## src/rtl/aes_request_sequencer.sv

```systemverilog
// aes_request_sequencer: host-side driver for the AES engine.
// Accepts one operand+key+mode per request, pulses a single-cycle encrypt or
// decrypt strobe, waits a fixed engine latency, captures the matching engine
// result and returns it on a valid/ready response channel.
//
// Ports:
//   clk, reset                 clock, synchronous active-high reset
//   req_valid/req_ready        request handshake (ready only when idle)
//   req_mode/req_data/req_key  request payload (mode 0 = encrypt, 1 = decrypt)
//   eng_encrypt/eng_decrypt    one-cycle strobes to the engine
//   eng_data/eng_key           operand and key held stable for the engine
//   eng_enc_result/dec_result  engine outputs
//   rsp_valid/rsp_ready        response handshake
//   rsp_mode/rsp_data          response payload
//   busy                       high whenever not idle
//   done_count                 completed handoffs, wraps silently
module aes_request_sequencer #(
    parameter int unsigned LATENCY = 12,
    parameter int unsigned CNT_W   = 16
) (
    input  logic             clk,
    input  logic             reset,
    input  logic             req_valid,
    output logic             req_ready,
    input  logic             req_mode,
    input  logic [0:127]     req_data,
    input  logic [0:127]     req_key,
    output logic             eng_encrypt,
    output logic             eng_decrypt,
    output logic [0:127]     eng_data,
    output logic [0:127]     eng_key,
    input  logic [0:127]     eng_enc_result,
    input  logic [0:127]     eng_dec_result,
    output logic             rsp_valid,
    input  logic             rsp_ready,
    output logic             rsp_mode,
    output logic [0:127]     rsp_data,
    output logic             busy,
    output logic [CNT_W-1:0] done_count
);

    // Wait counter only needs to reach LATENCY-1.
    localparam int unsigned WAIT_W = (LATENCY > 1) ? $clog2(LATENCY) : 1;

    typedef enum logic [1:0] {IDLE, STROBE, WAIT, RESP} state_t;

    state_t            state;
    state_t            state_nxt;
    logic [WAIT_W-1:0] wait_cnt;
    logic              mode;
    logic              accept;
    logic              wait_done;
    logic              handoff;

    // State register.
    always_ff @(posedge clk) begin
        if (reset) begin
            state <= IDLE;
        end else begin
            state <= state_nxt;
        end
    end

    // Next-state and handshake decode.
    always_comb begin
        state_nxt = state;
        accept    = 1'b0;
        wait_done = 1'b0;
        handoff   = 1'b0;
        case (state)
            IDLE: begin
                if (req_valid) begin
                    accept    = 1'b1;
                    state_nxt = STROBE;
                end
            end
            STROBE: begin
                state_nxt = WAIT;
            end
            WAIT: begin
                if (wait_cnt == WAIT_W'(LATENCY - 1)) begin
                    wait_done = 1'b1;
                    state_nxt = RESP;
                end
            end
            RESP: begin
                if (rsp_ready) begin
                    handoff   = 1'b1;
                    state_nxt = IDLE;
                end
            end
            default: state_nxt = IDLE;
        endcase
    end

    assign req_ready = (state == IDLE);
    assign busy      = (state != IDLE);

    // Datapath: operand latch, strobes, latency counter, result capture.
    // Strobes are set on the accept edge so they are high exactly during STROBE.
    always_ff @(posedge clk) begin
        if (reset) begin
            eng_encrypt <= 1'b0;
            eng_decrypt <= 1'b0;
            eng_data    <= '0;
            eng_key     <= '0;
            mode        <= 1'b0;
            wait_cnt    <= '0;
            rsp_valid   <= 1'b0;
            rsp_mode    <= 1'b0;
            rsp_data    <= '0;
            done_count  <= '0;
        end else begin
            eng_encrypt <= accept && !req_mode;
            eng_decrypt <= accept && req_mode;
            if (accept) begin
                eng_data <= req_data;
                eng_key  <= req_key;
                mode     <= req_mode;
            end
            if (state == STROBE) begin
                wait_cnt <= '0;
            end else if (state == WAIT) begin
                wait_cnt <= wait_cnt + 1'b1;
            end
            if (wait_done) begin
                rsp_data  <= mode ? eng_dec_result : eng_enc_result;
                rsp_mode  <= mode;
                rsp_valid <= 1'b1;
            end
            if (handoff) begin
                rsp_valid  <= 1'b0;
                done_count <= done_count + 1'b1;
            end
        end
    end

endmodule

```

## config.mk

```make
export PLATFORM = asap7
export DESIGN_NAME = aes_request_sequencer
export DESIGN_NICKNAME = d
export VERILOG_FILES = /design/src/rtl/aes_request_sequencer.sv
export SDC_FILE = /design/constraint.sdc
export NUM_CORES = 1
export LEC_CHECK = 0
export ABC_AREA = 1
export BUFFER_PORTS_ARGS = -buffer_cell BUFx2_ASAP7_75t_R
export CORE_AREA = 1 1 30.7 30.9
export CORNER = BC
export DETAILED_ROUTE_END_ITERATION = 8
export DIE_AREA = 0 0 31.7 31.9
export GPL_TIMING_DRIVEN = 0
export HOLD_SLACK_MARGIN = 6.0
export REMOVE_ABC_BUFFERS = 1
export SKIP_CTS_REPAIR_TIMING = 1
export SLEW_MARGIN = 20
export SYNTH_ARGS = -nofsm -noshare
export SYNTH_HDL_FRONTEND = slang
export SYNTH_SLANG_ARGS = --single-unit
```

## constraint.sdc

```tcl
# times in ps, capacitances in fF
create_clock -name clk -period 504 [get_ports clk]
set_input_delay 75.6 -clock clk [delete_from_list [all_inputs] [get_ports clk]]
set_output_delay 75.6 -clock clk [all_outputs]
set_load 2 [all_outputs]
```

==> results of run 1 <==
-- state kept, by name (all words and copies together), names as in the netlist --
name and cells:
eng_encrypt 1, eng_decrypt 1, mode 1, done_count 16, rsp_valid 1, eng_data 128, rsp_data 128, eng_key 128
rsp_mode 1, wait_cnt 4, state 2
-- per-layer routing --
| metal | up-vias | GRT usage | routed length [um] |
|---|---|---|---|
| M1 | 7670 | - | - |
| M2 | 9493 | 0.173 | 2620 |
| M3 | 1402 | 0.159 | 3180 |
| M4 | 521 | 0.0762 | 1460 |
| M5 | 14 | 0.0510 | 815 |
| M6 | 0 | 0 | 1 |
| M7 | - | 0 | 0 |
-- placed cells by master, fill, tap and decap left out, drive strengths merged, types with 2 or more instances in the layout --
cell    count
AND2      138
NAND2      23
NAND3       4
DFFHQN    411
INV       431
AND3        5
OA21      134
BUF      1010
AO22      256
NOR3        2
AOI21     134
NOR2       34
AO21      134
OAI21       8
-- final cells by class --
type / instances / area, um^2
Tap cell: 276 / 8.05
Timing Repair Buffer: 978 / 77.2
Inverter: 422 / 18.5
Sequential cell: 411 / 120
Fill cell: 4314 / 552
Clock inverter: 9 / 0.860
Multi-Input combinational cell: 877 / 95.1
Clock buffer: 32 / 8.89
-- worst max-delay path by stage --
stage / startpoint / endpoint / slack, ps / cells after the start
after CTS: reset / eng_data[34] / 198 / 7
after global routing: reset / eng_data[100] / 131 / 7
after detailed placement: reset / eng_key[68] / 107 / 7
after global placement: mode / rsp_data[4] / -476 / 3
after floorplan: mode / rsp_data[0] / -174 / 3
final: reset / eng_data[41] / 145 / 7
-- worst max-delay path, cell delays in order --
cell and delay [ps]:
BUFx5_ASAP7_75t_R 35, INVx2_ASAP7_75t_R 51, AND3x4_ASAP7_75t_R 45, BUFx16f_ASAP7_75t_R 24
BUFx16f_ASAP7_75t_R 21, BUFx16f_ASAP7_75t_R 30, AO22x1_ASAP7_75t_R 38
-- logic make-up after synthesis --
kind of cell           after synthesis
AO/OA/AOI/OAI                      669
buffers and inverters              551
flip-flops                         411
AND/OR/NAND/NOR                    207
XOR/XNOR                             1
-- power by group through the flow --
stage	logic, mW	registers (mW)	clock network [mW]
after CTS	0.584	1.39	0.997
final	0.584	1.39	0.977
after global placement	0.587	1.44	0
after detailed placement	0.581	1.43	0
after global routing	0.616	1.39	1.03
after floorplan	0.313	1.44	0
-- per-stage QoR --
step	worst slack, ps	std cells	util	total power, mW
floorplan	-174	1710	-	1.75
global placement	-476	2908	0.351	2.03
detailed placement	107	2932	0.359	2.02
CTS	198	2973	0.371	2.97
global route	131	3005	0.373	3.04
finish	145	3005	0.373	2.95
==> run metrics, run 1 <==
run status=finished, final reports clean; power density over the cells=8990 nW/um^2; unrepaired setup endpoints after global routing=false; clock network power share=0.331; Hold Path Depth=2; maximum fanout along the worst path=85; Max-Cap Viols=0; number of diodes added for antenna fixing=0; clock slew at the register clock pins of the worst setup and hold paths=16 ps; Power Internal=2.18 mW; CP Class=in -> reg; critical path endpoint category=flop; portion of total power attributed to sequential cells=0.471; maximum number of pins on one net before global-route repair=86; hold endpoint=eng_data[16]; Area growth syn-to-layout=34.5%; Routed WL per cell=2.69 um; CTS tree=done; ys flop type=DFFHQNx1_ASAP7_75t_R; post-route clock period utilization=0.713; vias in the first global route=17500; CTS Root Buffer Type=BUFx8_ASAP7_75t_R; H-tree depth reported by CTS=1; Seq/Total Area, Yosys=0.491; portion of synthesized cell area occupied by the leading cell type=0.491; compound-cell area share of the yosys netlist=0.311; effective utilization at floorplan=0.277; total number of placement rows=110; count of mapped cells out of synthesis=1839; half-perimeter wire length of the detailed placement result=6.60 mm; Die Area=1010 um^2; final estimated routing congestion in global placement=0.596; reported leakage power=205 nW; post-route cell area=329 um^2; Setup violations, final=0; slew margin rel.=0.505; CTS sink cnt=411; worst path required time=574 ps; worst endpoint data arrival time=429 ps; Clock Path Buffers=3; post-synthesis simple-gate area fraction=0.0774; area of the core=880 um^2; Initial DRT Pass Iterations=4; minimum clock period=359 ps; nets@finish=3230; Net Sw Power=777 uW; Total Routing Usage GR=0.0919; Worst Reg2Reg Path Length in Cells=12; Yosys reg bits=411; number of slew-limit violations in the final report=0; number of DRC violations after detailed routing=0; launching point of the worst reg2reg path=state[0]; main combinational cell family by area after synthesis=compound AO/OA/AOI/OAI gates; power share of the combinational group=0.198; residual antenna-violating net count after detailed routing=0; DR vias=19100; area share of fa/ha/maj cells after synthesis=0; YS warnings=1; largest cells by area after synthesis=DFFHQNx1_ASAP7_75t_R, AO22x1_ASAP7_75t_R, INVx1_ASAP7_75t_R; number of DRC markers after the initial detailed-route iteration=290; actual transition at the worst max-transition pin=159 ps; share of synthesized flip-flops with an asynchronous set or reset=0; count of cell types in the netlist=29; hold violation total from the final report=0; total congestion overflow=0; final hold slack=9.86 ps; clock skew=8.40 ps; standard cell area after detailed placement=316 um^2; area of the mapped netlist=244 um^2; leading cell types by count after synthesis=INVx1_ASAP7_75t_R, DFFHQNx1_ASAP7_75t_R, AO22x1_ASAP7_75t_R; layout cell share with drive strength beyond 1=0.477; R2R Setup Slk=178 ps; xor and xnor area share after synthesis=0.000657; TritonCTS Buffers=23; later-pin clock latency in the skew report=77 ps; capture instance of the worst register-to-register path=rsp_data[25]; class of the tightest hold or removal check=in -> reg; top-level port count=923; startpoint of the worst hold path=req_data[16]; vertical die dimension=31.9 um; wire length reported by the detailed router=8.08 mm; cell type contributing the most total cell area after synthesis=DFFHQNx1_ASAP7_75t_R; startpoint type of the worst setup path=primary input; count of port buffers added during placement=922; detailed-route vias per instance=6.36; Sw Share=0.263; worst-case vdd ir drop=2.78 mV; most frequently used cell type in the post-synthesis netlist=INVx1_ASAP7_75t_R; wire length of the first global-routing pass=11.3 mm; syn avg cell area=0.133 um^2; Fmax=2780 MHz; setup TNS=0 ps; die width=31.7 um
No activity file was read; power rests on OpenSTA's default activity.
==> run 2: changes to the inputs <==
--- a/config.mk
+++ b/config.mk
@@ -5,7 +5,7 @@
 export SDC_FILE = /design/constraint.sdc
 export NUM_CORES = 1
 export LEC_CHECK = 0
-export ABC_AREA = 1
+export ABC_AREA = 0
 export BUFFER_PORTS_ARGS = -buffer_cell BUFx2_ASAP7_75t_R
 export CORE_AREA = 1 1 30.7 30.9
 export CORNER = BC
==> constraint.sdc (replaced) <==
# times in ps, capacitances in fF
create_clock -name clk -period 363 [get_ports clk]
set_input_delay 54.45 -clock clk [delete_from_list [all_inputs] [get_ports clk]]
set_output_delay 54.45 -clock clk [all_outputs]
set_load 2 [all_outputs]
==> run metrics, run 2 <==
run status=finished, final reports clean; biggest registers after layout=eng_data: 128 flops, eng_key: 128 flops, rsp_data: 128 flops; number of diodes added for antenna fixing=0; cell repeated most along the worst path=BUFx16f_ASAP7_75t_R; power density over the cells=10900 nW/um^2; Total Routing Usage GR=0.0908; share of synthesized flip-flops with an asynchronous set or reset=0; vias in the first global route=17400; total number of placement rows=110; Max-Cap Viols=0; minimum clock period=354 ps; post-route cell area=364 um^2; global route hottest layer=M2; Power Internal=3.00 mW; portion of synthesized cell area occupied by the leading cell type=0.491; global routing usage on M4=0.0727; portion of total power attributed to sequential cells=0.465; startpoint type of the worst setup path=flop; top-level port count=923; clock network power share=0.352; wire length reported by the detailed router=8.49 mm; effective utilization at floorplan=0.277; slew margin rel.=0.447; Net Sw Power=976 uW; number of DRC violations after detailed routing=0; Setup violations, final=0; wire length of the first global-routing pass=11.2 mm; CTS sink cnt=411; ys flop type=DFFHQNx1_ASAP7_75t_R; count of port buffers added during placement=922; power share of the combinational group=0.184; die width=31.7 um; Die Area=1010 um^2; YS warnings=1; hold violation total from the final report=0; total congestion overflow=0; Fmax=2830 MHz; fraction of M3 tracks used by global routing=0.142; CTS tree=done; final hold slack=11.3 ps; count of cell types in the netlist=33; final estimated routing congestion in global placement=0.584; reported leakage power=227 nW; cell with the largest stage delay on the worst path=DFFHQNx2_ASAP7_75t_R; actual transition at the worst max-transition pin=177 ps; class of the tightest hold or removal check=in -> reg; worst endpoint data arrival time=421 ps; clock slew at the register clock pins of the worst setup and hold paths=15 ps; most frequently used cell type in the post-synthesis netlist=INVx1_ASAP7_75t_R; CP Class=reg -> reg; delay of the slowest critical-path stage=59 ps; vertical die dimension=31.9 um; DR vias=21800; Clock Path Buffers=3; TritonCTS Buffers=23; routing usage on M2=0.184; buffering stage count on the worst path with inverters included=4; maximum fanout along the worst path=74; most common cell after layout, fill and taps aside=BUFx2_ASAP7_75t_R; post-route clock period utilization=0.974; post-layout util=0.413; Yosys reg bits=411; clock skew=8.10 ps; cell type contributing the most total cell area after synthesis=DFFHQNx1_ASAP7_75t_R; standard cell area after detailed placement=313 um^2; critical path endpoint category=flop; compound-cell area share of the yosys netlist=0.257; Area growth syn-to-layout=49.0%; number of DRC markers after the initial detailed-route iteration=400; cells along the critical path=NAND2x2, INVx4, NAND2x2, AND2x4, BUFx16f, BUFx16f, BUFx16f, AO22x1; Routed WL per cell=2.42 um; residual antenna-violating net count after detailed routing=0; Crit path max-delay family=buffers and inverters; CTS Root Buffer Type=BUFx8_ASAP7_75t_R; unrepaired setup endpoints after global routing=false; area of the core=880 um^2; nets@finish=3730; leading cell types by count after synthesis=INVx1_ASAP7_75t_R, DFFHQNx1_ASAP7_75t_R, AO22x1_ASAP7_75t_R; layout cell share with drive strength beyond 1=0.567; xor and xnor area share after synthesis=0.00394; number of slew-limit violations in the final report=0; later-pin clock latency in the skew report=73 ps; main combinational cell family by area after synthesis=compound AO/OA/AOI/OAI gates; half-perimeter wire length of the detailed placement result=6.46 mm; worst path required time=431 ps; maximum number of pins on one net before global-route repair=90; Seq/Total Area, Yosys=0.491; detailed-route vias per instance=6.21; syn avg cell area=0.134 um^2; area of the mapped netlist=244 um^2; Sw Share=0.246; largest cells by area after synthesis=DFFHQNx1_ASAP7_75t_R, AO22x1_ASAP7_75t_R, INVx1_ASAP7_75t_R; count of mapped cells out of synthesis=1828; post-synthesis simple-gate area fraction=0.119; commonest non-fill, non-tap cells in the layout=BUFx2_ASAP7_75t_R, INVx1_ASAP7_75t_R, DFFHQNx1_ASAP7_75t_R; area share of fa/ha/maj cells after synthesis=0; worst-case vdd ir drop=5.23 mV; Initial DRT Pass Iterations=4; H-tree depth reported by CTS=1
run 2: cell types whose count changed in the layout (fill, tap and decap cells not counted), moves of 26 or more:
cell,delta
NOR2x1_ASAP7_75t_R,-26
OA21x2_ASAP7_75t_R,-129
OA211x2_ASAP7_75t_R,+129
NAND2x1_ASAP7_75t_R,+112
BUFx2_ASAP7_75t_R,+516
AOI21x1_ASAP7_75t_R,-131
run 2: layer usage:
layer | share of wire | routed length, um
M2 | 0.35 | 2970
M3 | 0.41 | 3500
M4 | 0.16 | 1380
M5 | 0.074 | 625
M6 | 0.00012 | 1
M7 | 0 | 0
run 2: layout make-up:
class                      count  area (um^2)
timing repair buffer        1494          114
inverter                     415         18.3
fill                        4193          517
tap                          276         8.05
clock inverter                 4        0.612
sequential                   411          120
multi-input combinational    868         92.8
clock buffer                  37         9.74
run 2: worst register-to-register path, delay by kind of cell (launching register included):
family	cells	stage delay [ps]
buffers and inverters	4	176
and+or+nand+nor	3	53
AOI/OAI and AO/OA	1	60
DFF	1	59
run 2: cells by family after synthesis:
group / Yosys count
buffers and inverters: 549
AOI/OAI and AO/OA: 537
DFF: 411
and+or+nand+nor: 325
xor gates and xnor gates: 6
run 2: worst paths after layout:
kind                        from             to  slack [ps]  cells past startpoint
min reg2reg        done_count[5]  done_count[6]          43                      2
min          eng_dec_result[106]  rsp_data[106]          11                      3
max                     state[0]   eng_data[34]           9                      8
max reg2reg             state[0]   eng_data[34]           9                      8
run 2: stage by stage:
| stage | instances | TNS, ps | setup slack [ps] | power (mW) |
|---|---|---|---|---|
| global route | 3505 | 0 | 4.86 | 4.08 |
| finish | 3505 | 0 | 9.35 | 3.97 |
| global placement | 2892 | -142002 | -629 | 2.51 |
| floorplan | 1694 | -66788 | -412 | 2.22 |
| detailed placement | 2913 | -67.2 | -6.43 | 2.49 |
| CTS | 2954 | -65.6 | -7.46 | 3.86 |
run 2: power by group through the flow:
stage / combinational, mW / sequential, mW / clock [mW]
floorplan: 0.312 / 1.91 / 0
global placement: 0.598 / 1.91 / 0
detailed placement: 0.591 / 1.90 / 0
CTS: 0.593 / 1.85 / 1.42
global route: 0.764 / 1.85 / 1.47
finish: 0.731 / 1.85 / 1.40
